$ cat config.mk
export PLATFORM = asap7
export DESIGN_NAME = command_word_sequencer
export DESIGN_NICKNAME = d
export VERILOG_FILES = /design/src/rtl/command_word_sequencer_pkg.sv /design/src/rtl/command_word_sequencer_bus_write_detector.sv /design/src/rtl/command_word_sequencer.sv
export SDC_FILE = /design/constraint.sdc
export NUM_CORES = 1
export LEC_CHECK = 0
export BUFFER_PORTS_ARGS = -buffer_cell BUFx4_ASAP7_75t_R
export CORE_MARGIN = 2
export CORE_UTILIZATION = 59
export CORNER = TC
export CTS_CLUSTER_SIZE = 12
export DETAILED_ROUTE_END_ITERATION = 8
export PLACE_DENSITY = 0.89
export SLEW_MARGIN = 25
export SYNTH_ARGS = -nofsm -noshare
export SYNTH_HDL_FRONTEND = slang
export SYNTH_SLANG_ARGS = --single-unit
$ cat constraint.sdc
# times in ps, capacitances in fF
create_clock -name clock -period 600 [get_ports clock]
set_input_delay 90 -clock clock [delete_from_list [all_inputs] [get_ports clock]]
set_output_delay 90 -clock clock [all_outputs]
set_load 1 [all_outputs]
$ cat src/rtl/command_word_sequencer_pkg.sv
// cmd_seq_pkg: shared state encoding and decode bit positions for the command word sequencer
package cmd_seq_pkg;
    typedef enum logic [1:0] {
        CMD_READY     = 2'd0,
        CMD_WAIT_ICW2 = 2'd1,
        CMD_WAIT_ICW3 = 2'd2,
        CMD_WAIT_ICW4 = 2'd3
    } cmd_state_t;
    localparam int ICW1_SEL_BIT = 4;
    localparam int OCW3_SEL_BIT = 3;
endpackage

$ cat src/rtl/command_word_sequencer_bus_write_detector.sv
// bus_write_detector: samples CPU write activity and emits a one-cycle commit with captured A0/data (CMD_SEQ_INPUT_SYNC_EN adds 2-flop input synchronizers)
module bus_write_detector (
    input  logic       clock,
    input  logic       reset,
    input  logic       chip_select_n,
    input  logic       write_enable_n,
    input  logic       address,
    input  logic [7:0] data_bus_in,
    output logic       write_commit,
    output logic       commit_address,
    output logic [7:0] commit_data
);
    logic cs_s, we_s, active, active_q;
`ifdef CMD_SEQ_INPUT_SYNC_EN
    logic [1:0] cs_sync, we_sync;
    // two-flop synchronizers, idling at the inactive (high) level
    always_ff @(posedge clock or posedge reset)
        if (reset) begin
            cs_sync <= 2'b11;
            we_sync <= 2'b11;
        end else begin
            cs_sync <= {cs_sync[0], chip_select_n};
            we_sync <= {we_sync[0], write_enable_n};
        end
    assign cs_s = cs_sync[1];
    assign we_s = we_sync[1];
`else
    assign cs_s = chip_select_n;
    assign we_s = write_enable_n;
`endif
    assign active = ~cs_s & ~we_s;
    // track activity, capture the bus while active, pulse commit when activity ends
    always_ff @(posedge clock or posedge reset)
        if (reset) begin
            active_q       <= 1'b0;
            write_commit   <= 1'b0;
            commit_address <= 1'b0;
            commit_data    <= 8'h00;
        end else begin
            active_q     <= active;
            write_commit <= active_q & ~active;
            if (active) begin
                commit_address <= address;
                commit_data    <= data_bus_in;
            end
        end
endmodule

$ cat src/rtl/command_word_sequencer.sv
// command_word_sequencer: 8259A ICW/OCW write decoder, init FSM and config registers (optional CMD_SEQ_INPUT_SYNC_EN synchronizes chip_select_n/write_enable_n)
module command_word_sequencer
    import cmd_seq_pkg::*;
(
    input  logic        clock,
    input  logic        reset,
    input  logic        chip_select_n,
    input  logic        write_enable_n,
    input  logic        address,
    input  logic [7:0]  data_bus_in,
    output logic [7:0]  internal_data_bus,
    output logic        write_initial_command_word_1,
    output logic        write_initial_command_word_2,
    output logic        write_initial_command_word_3,
    output logic        write_initial_command_word_4,
    output logic        write_operation_control_word_1,
    output logic        write_operation_control_word_2,
    output logic        write_operation_control_word_3,
    output logic [1:0]  command_state,
    output logic        init_done,
    output logic        level_or_edge_triggered_config,
    output logic        single_or_cascade_config,
    output logic        set_icw4_config,
    output logic        call_address_interval_4_or_8_config,
    output logic [10:0] interrupt_vector_address,
    output logic [7:0]  cascade_device_config,
    output logic        u8086_or_mcs80_config,
    output logic        auto_eoi_config,
    output logic        buffered_master_or_slave_config,
    output logic        buffered_mode_config,
    output logic        special_fully_nest_config,
    output logic [7:0]  interrupt_mask
);
    logic       write_commit, commit_address;
    logic [7:0] commit_data;
    cmd_state_t state, next_state;
    logic dec_icw1, dec_icw2, dec_icw3, dec_icw4, dec_ocw1, dec_ocw2, dec_ocw3, done_set;

    bus_write_detector u_detector (
        .clock          (clock),
        .reset          (reset),
        .chip_select_n  (chip_select_n),
        .write_enable_n (write_enable_n),
        .address        (address),
        .data_bus_in    (data_bus_in),
        .write_commit   (write_commit),
        .commit_address (commit_address),
        .commit_data    (commit_data)
    );

    // decode the committed write against the current state and pick the next state
    always_comb begin
        dec_icw1   = write_commit & ~commit_address & commit_data[ICW1_SEL_BIT];
        dec_ocw2   = write_commit & ~commit_address & ~commit_data[ICW1_SEL_BIT] & ~commit_data[OCW3_SEL_BIT] & (state == CMD_READY);
        dec_ocw3   = write_commit & ~commit_address & ~commit_data[ICW1_SEL_BIT] & commit_data[OCW3_SEL_BIT] & (state == CMD_READY);
        dec_ocw1   = write_commit & commit_address & (state == CMD_READY);
        dec_icw2   = write_commit & commit_address & (state == CMD_WAIT_ICW2);
        dec_icw3   = write_commit & commit_address & (state == CMD_WAIT_ICW3);
        dec_icw4   = write_commit & commit_address & (state == CMD_WAIT_ICW4);
        next_state = dec_icw1 ? CMD_WAIT_ICW2 :
                     dec_icw2 ? (!single_or_cascade_config ? CMD_WAIT_ICW3 : set_icw4_config ? CMD_WAIT_ICW4 : CMD_READY) :
                     dec_icw3 ? (set_icw4_config ? CMD_WAIT_ICW4 : CMD_READY) :
                     dec_icw4 ? CMD_READY : state;
        done_set   = (dec_icw2 | dec_icw3 | dec_icw4) & (next_state == CMD_READY);
    end

    assign command_state = state;

    // FSM state and init completion flag
    always_ff @(posedge clock or posedge reset)
        if (reset) begin
            state     <= CMD_READY;
            init_done <= 1'b0;
        end else begin
            state     <= next_state;
            init_done <= dec_icw1 ? 1'b0 : done_set ? 1'b1 : init_done;
        end

    // one-cycle strobes and the data word that goes with them
    always_ff @(posedge clock or posedge reset)
        if (reset) begin
            {write_initial_command_word_1, write_initial_command_word_2, write_initial_command_word_3,
             write_initial_command_word_4, write_operation_control_word_1, write_operation_control_word_2,
             write_operation_control_word_3} <= 7'b0;
            internal_data_bus <= 8'h00;
        end else begin
            {write_initial_command_word_1, write_initial_command_word_2, write_initial_command_word_3,
             write_initial_command_word_4, write_operation_control_word_1, write_operation_control_word_2,
             write_operation_control_word_3} <= {dec_icw1, dec_icw2, dec_icw3, dec_icw4, dec_ocw1, dec_ocw2, dec_ocw3};
            if (write_commit) internal_data_bus <= commit_data;
        end

    // configuration registers loaded by ICW1-4 and OCW1
    always_ff @(posedge clock or posedge reset)
        if (reset) begin
            level_or_edge_triggered_config      <= 1'b0;
            single_or_cascade_config            <= 1'b0;
            set_icw4_config                     <= 1'b0;
            call_address_interval_4_or_8_config <= 1'b0;
            interrupt_vector_address            <= 11'h000;
            cascade_device_config               <= 8'h00;
            {special_fully_nest_config, buffered_mode_config, buffered_master_or_slave_config,
             auto_eoi_config, u8086_or_mcs80_config} <= 5'b0;
            interrupt_mask                      <= 8'h00;
        end else begin
            if (dec_icw1) begin
                level_or_edge_triggered_config      <= commit_data[3];
                call_address_interval_4_or_8_config <= commit_data[2];
                single_or_cascade_config            <= commit_data[1];
                set_icw4_config                     <= commit_data[0];
                interrupt_vector_address[2:0]       <= commit_data[7:5];
                cascade_device_config               <= 8'h00;
                {special_fully_nest_config, buffered_mode_config, buffered_master_or_slave_config,
                 auto_eoi_config, u8086_or_mcs80_config} <= 5'b0;
                interrupt_mask                      <= 8'h00;
            end
            if (dec_icw2) interrupt_vector_address[10:3] <= commit_data;
            if (dec_icw3) cascade_device_config <= commit_data;
            if (dec_icw4) {special_fully_nest_config, buffered_mode_config, buffered_master_or_slave_config,
                           auto_eoi_config, u8086_or_mcs80_config} <= commit_data[4:0];
            if (dec_ocw1) interrupt_mask <= commit_data;
        end
endmodule

### After elaboration in Yosys (flattened, before gate mapping)

Index checks and enable logic that the tools add are counted.

* bits in registers: 65
* input port bits: 13
* logic and storage cells: 76

* equal/unequal tests: 3
* muxes and demuxes: 17
* bitwise logic cells: 23
* reduce and logical (&&, ||, !) cells: 6

Operator list (count)
* 8-bit two-way mux: 3
* 1-bit AND: 15
* 2-bit two-way mux: 6
* 1-bit two-way mux: 8
* 2-bit nonzero test: 4
* 1-bit inverter: 6
* 2-bit equality test, second input constant: 2
* 2-bit zero test: 2
* 2-bit by 1-bit equality test with 1-bit output, second input constant: 1
* 1-bit OR: 2

### Depth between registers and ports, before layout

* depth after elaboration: 10
* mapped depth: 6
* depth with buffers taken out: 5

### By module

A second synthesis with hierarchy kept.

* cell total of the unflattened synthesis: 257
* area total of the unflattened synthesis: 41.188 µm²

By module, submodules not included
* command_word_sequencer: instances 1, cells an instance 211, area an instance 34.117 µm²
* bus_write_detector: instances 1, cells an instance 46, area an instance 7.071 µm²

### Least setup slack after synthesis

OpenSTA, ideal clock, no wires.

* kind: flip-flop to flip-flop
* start point: register u_detector.commit_address
* end point: register state[0] (netlist: command_state[0])
* setup time: 20.5 ps
* arrival time: 204.9 ps
* data required time: 579.5 ps
* path slack: 374.6 ps
* stages on the path, launching flop included: 6
* clock period less this slack: 225.4 ps
* cell sequence: DFFASRHQNx1 -> INVx2 -> OR3x2 -> INVx5 -> BUFx12f -> AO221x2

RTL lines
* from (decl): RTL line command_word_sequencer_bus_write_detector.sv:10 `output logic commit_address,`
* from (signal assigned): RTL line command_word_sequencer_bus_write_detector.sv:43 `commit_address <= address;`
* 1-bit inverter: RTL line command_word_sequencer.sv:53 `dec_icw1 = write_commit & ~commit_address & commit_data[ICW1_SEL_BIT];`
* 1-bit AND (2 in series): RTL line command_word_sequencer.sv:53
* net dec_icw1: RTL line command_word_sequencer.sv:37 `logic dec_icw1, dec_icw2, dec_icw3, dec_icw4, dec_ocw1, dec_ocw2, dec_ocw3, done_set;`
* 2-bit two-way mux: RTL line command_word_sequencer.sv:60 `next_state = dec_icw1 ? CMD_WAIT_ICW2 :`
* net next_state[0]: RTL line command_word_sequencer.sv:36 `cmd_state_t state, next_state;`
* to (signal assigned): RTL line command_word_sequencer.sv:75 `state <= next_state;`
* to (decl): RTL line command_word_sequencer.sv:36

The timed path passes the listed nets, and every way through them passes these cells.
A chain may end at the register's enable or synchronous reset.

### Final worst setup path

* start point: register u_detector.write_commit
* end point: register interrupt_mask[3]

* word-level cells in the longest chain between the ends: 3

Ends and longest elaborated chain
* from (decl): RTL line command_word_sequencer_bus_write_detector.sv:9 `output logic write_commit,`
* from (signal assigned): RTL line command_word_sequencer_bus_write_detector.sv:41 `write_commit <= active_q & ~active;`
* 1-bit AND, on equally long branches (2 in series): RTL line command_word_sequencer.sv:56, command_word_sequencer.sv:53
* 8-bit two-way mux / 2-bit nonzero test (equally long branches)
* to (signal assigned): RTL line command_word_sequencer.sv:121 `if (dec_ocw1) interrupt_mask <= commit_data;`
* to (decl): RTL line command_word_sequencer.sv:32 `output logic [7:0] interrupt_mask`

Parallel ways exist; a longest one is shown, timed or not.

==> impl_metrics.toml <==
[status]
status = "finished clean"

[synthesis]
yosysWarnings = 1
synthDistinctLibCells = 28
ys_top_cells_by_count = "DFFASRHQNx1, INVx1, OA21x2, NAND2x1, OAI22x1"
synthAdderAreaFrac_pct = 0
ys_async_sr_fraction_pct = 100
syn_area_per_cell_um2 = 0.161
ys_seq_area_share_pct = 60.0
synth_ff_type = "DFFASRHQNx1"
yosys.area_share.xor_xnor_pct = 0
synth_top_cell_area_share_pct = 60.0
synth_cells = 256
synth_comb_area_leader = "compound AO/OA/AOI/OAI gates"
synth_area_um2 = 41.1
ys_top_cells_by_area = "DFFASRHQNx1, OA21x2, OAI22x1, INVx1, NAND2x1"
synth_seq_cells = 65
synth_most_common_cell = "DFFASRHQNx1"
synth_top_cell_by_area = "DFFASRHQNx1"
synth_compound_area_share_pct = 17.1
synth-simple-area-share_pct = 11.2

[worst_setup_path]
slowest_delay_ps = 116
cp_max_fo = 15
worstSetupEndpoint = "interrupt_mask[3]"
arrival_ps = 361
worstSetupStartpointType = "flip-flop"
cp-end-kind = "flip-flop"
reg2reg_from = "u_detector.write_commit"
r2r-end = "interrupt_mask[3]"
critical_path_class = "flip-flop to flip-flop"
reg2regPathDepth = 3
critPathRequiredTime_ps = 653
crit_chain = "OR4x1 > NAND2x2 > OAI22x1"
startpoint = "u_detector.write_commit"
cpMaxStageDelayCell = "DFFASRHQNx1"
ff2ff_setup_slack_ps = 292

[placed_design]
gp_congestion = 0.540
hpwl_um = 629
dpl_cell_area_um2 = 50.8
io_buffer_count = 66

[clock_network]
cts_setup_buffers = 0
cts_resized = 0
cts_buffer_depth = 2
cts_tree = "built"
h-tree-depth = 3
insertion_delay_ps = 63
cts-hold-fix-buffers = 0
cts_root_buf = "BUFx2"
clkSlewWorstSetupHoldPaths_ps = 33
clkSinkCount = 65
cts_made_buffers = 9

[power]
p_per_area_nw_per_um2 = 8640
irDropWorstVdd_mv = 2.11
power.leakage_nw = 36.6

[sta]
skew_ps = 6.38
slew_viol_final = 0
hold_viol = 0
period_share_pct = 51.3
period_minus_slack_ps = 308
rsz0062_at_grt = "false"
tns_ps = 0
setup-violations-final = 0
tightest_slew_ps = 199
max_slew_margin_pct = 37.8
fmax_mhz = 3250

[final_layout]
drive_above_1_share_pct = 34.3
fin_area_um2 = 52.3
layout.nets = 396
diodes = 0
syn_to_final_growth_pct = 27.4

[drt]
ant_nets = 0
remaining_drc_errors = 0
via_per_inst = 6.01
routedWlPerCell_um = 1.83
drtIter0Drc = 130
vias = 2694
firstDrtPassIters = 3
drt-total-wl_um = 822
wl_m3_um = 405
wl_m2_um = 272
route.m4.wl_um = 108

[global_routing]
grt_max_degree = 66
gr-usage-all-layers_pct = 6.79
grt_pass1_wl_mm = 1.31
grt_pass1_vias = 2566
overflow = 0

[die]
rows = 30
coreArea_um2 = 66.9
die_w_um = 12.3
die_y_um = 12.3
initial_utilization_pct = 61.4
die_area_um2 = 152
ios = 67

[job]
cap_violations = 0

[min_path]
holdCritPathClass = "input port to flip-flop"
[metrics by stage]
stage | utilization, % | instances | hold WS [ps] | total power (W) | setup slack, ps
after floorplan | - | 320 | 52.8 | 0.000294 | 344
after global placement | 75.9 | 432 | 53.7 | 0.000372 | 310
after detailed placement | 75.9 | 432 | 54.8 | 0.000375 | 301
after CTS | 78.2 | 448 | 51.8 | 0.000455 | 293
after global routing | 78.2 | 448 | 46.5 | 0.000468 | 284
final | 78.2 | 448 | 51.3 | 0.000452 | 292
[worst min path at each step]
stage | start | endpoint | slack, ps | cells past startpoint
finish | data_bus_in[5] | u_detector.commit_data[5] | 51 | 2
global route | data_bus_in[5] | u_detector.commit_data[5] | 47 | 2
CTS | data_bus_in[5] | u_detector.commit_data[5] | 52 | 2
detailed placement | u_detector.active_q | u_detector.write_commit | 55 | 1
global placement | u_detector.active_q | u_detector.write_commit | 54 | 1
floorplan | u_detector.active_q | u_detector.write_commit | 53 | 1
[logic make-up (layout without fill, tap and decap cells)]
| kind of cell | after synthesis | count (layout) |
|---|---|---|
| DFF | 65 | 65 |
| other | 1 | 65 |
| AOI/OAI and AO/OA | 59 | 59 |
| buffers and inverters | 81 | 149 |
| and+or+nand+nor | 50 | 50 |
[cell usage in the layout (no fill, tap or decap), drive strengths merged]
cell,instances
INV,68
OR2,1
OA21,34
OAI22,22
AND3,2
OR4,4
BUF,81
DFFASRHQN,65
TIEHI,65
AO221,1
AO32,1
AND4,1
NAND2,31
NOR2,2
AND2,2
OR3,7
AO21,1
[power breakdown]
group | switching [W] | internal, W
Combinational | 0.0000657 | 0.0000989
Clock | 0.0000433 | 0.0000399
Sequential | 0.0000350 | 0.000170
Total | 0.000144 | 0.000308
[flip-flops by register name (all words and copies together), names as in the netlist, 2 cells and up]
name / flops
cascade_device_config: 8
command_state: 2
internal_data_bus: 8
interrupt_mask: 8
interrupt_vector_address: 11
u_detector.commit_data: 8
[area by class of cell]
cell class	count	area, um^2
fillers	312	14.6
flip-flops and latches	65	24.6
multi-input cells	109	11.6
repair buffers	66	6.74
clock inverters	1	0.0729
tie cells	65	2.84
clock buffers	15	1.46
inverters	67	3.21
well taps	60	1.75
[critical path: cells and delay by family, from the launching register on]
family | cells | cell delay, ps
compound gates | 1 | 20
simple gates | 2 | 159
flops | 1 | 116
[routing by layer]
metal | track usage, % | up-vias | part of all wire, %
M1 | - | 982 | -
M2 | 14.2 | 1453 | 33
M3 | 13.3 | 216 | 49
M4 | 3.39 | 43 | 13
M5 | 2.48 | 0 | 4.4
M6 | 0 | 0 | 0
M7 | 0 | - | 0
Note: power is estimated with default switching activity, not from simulation.
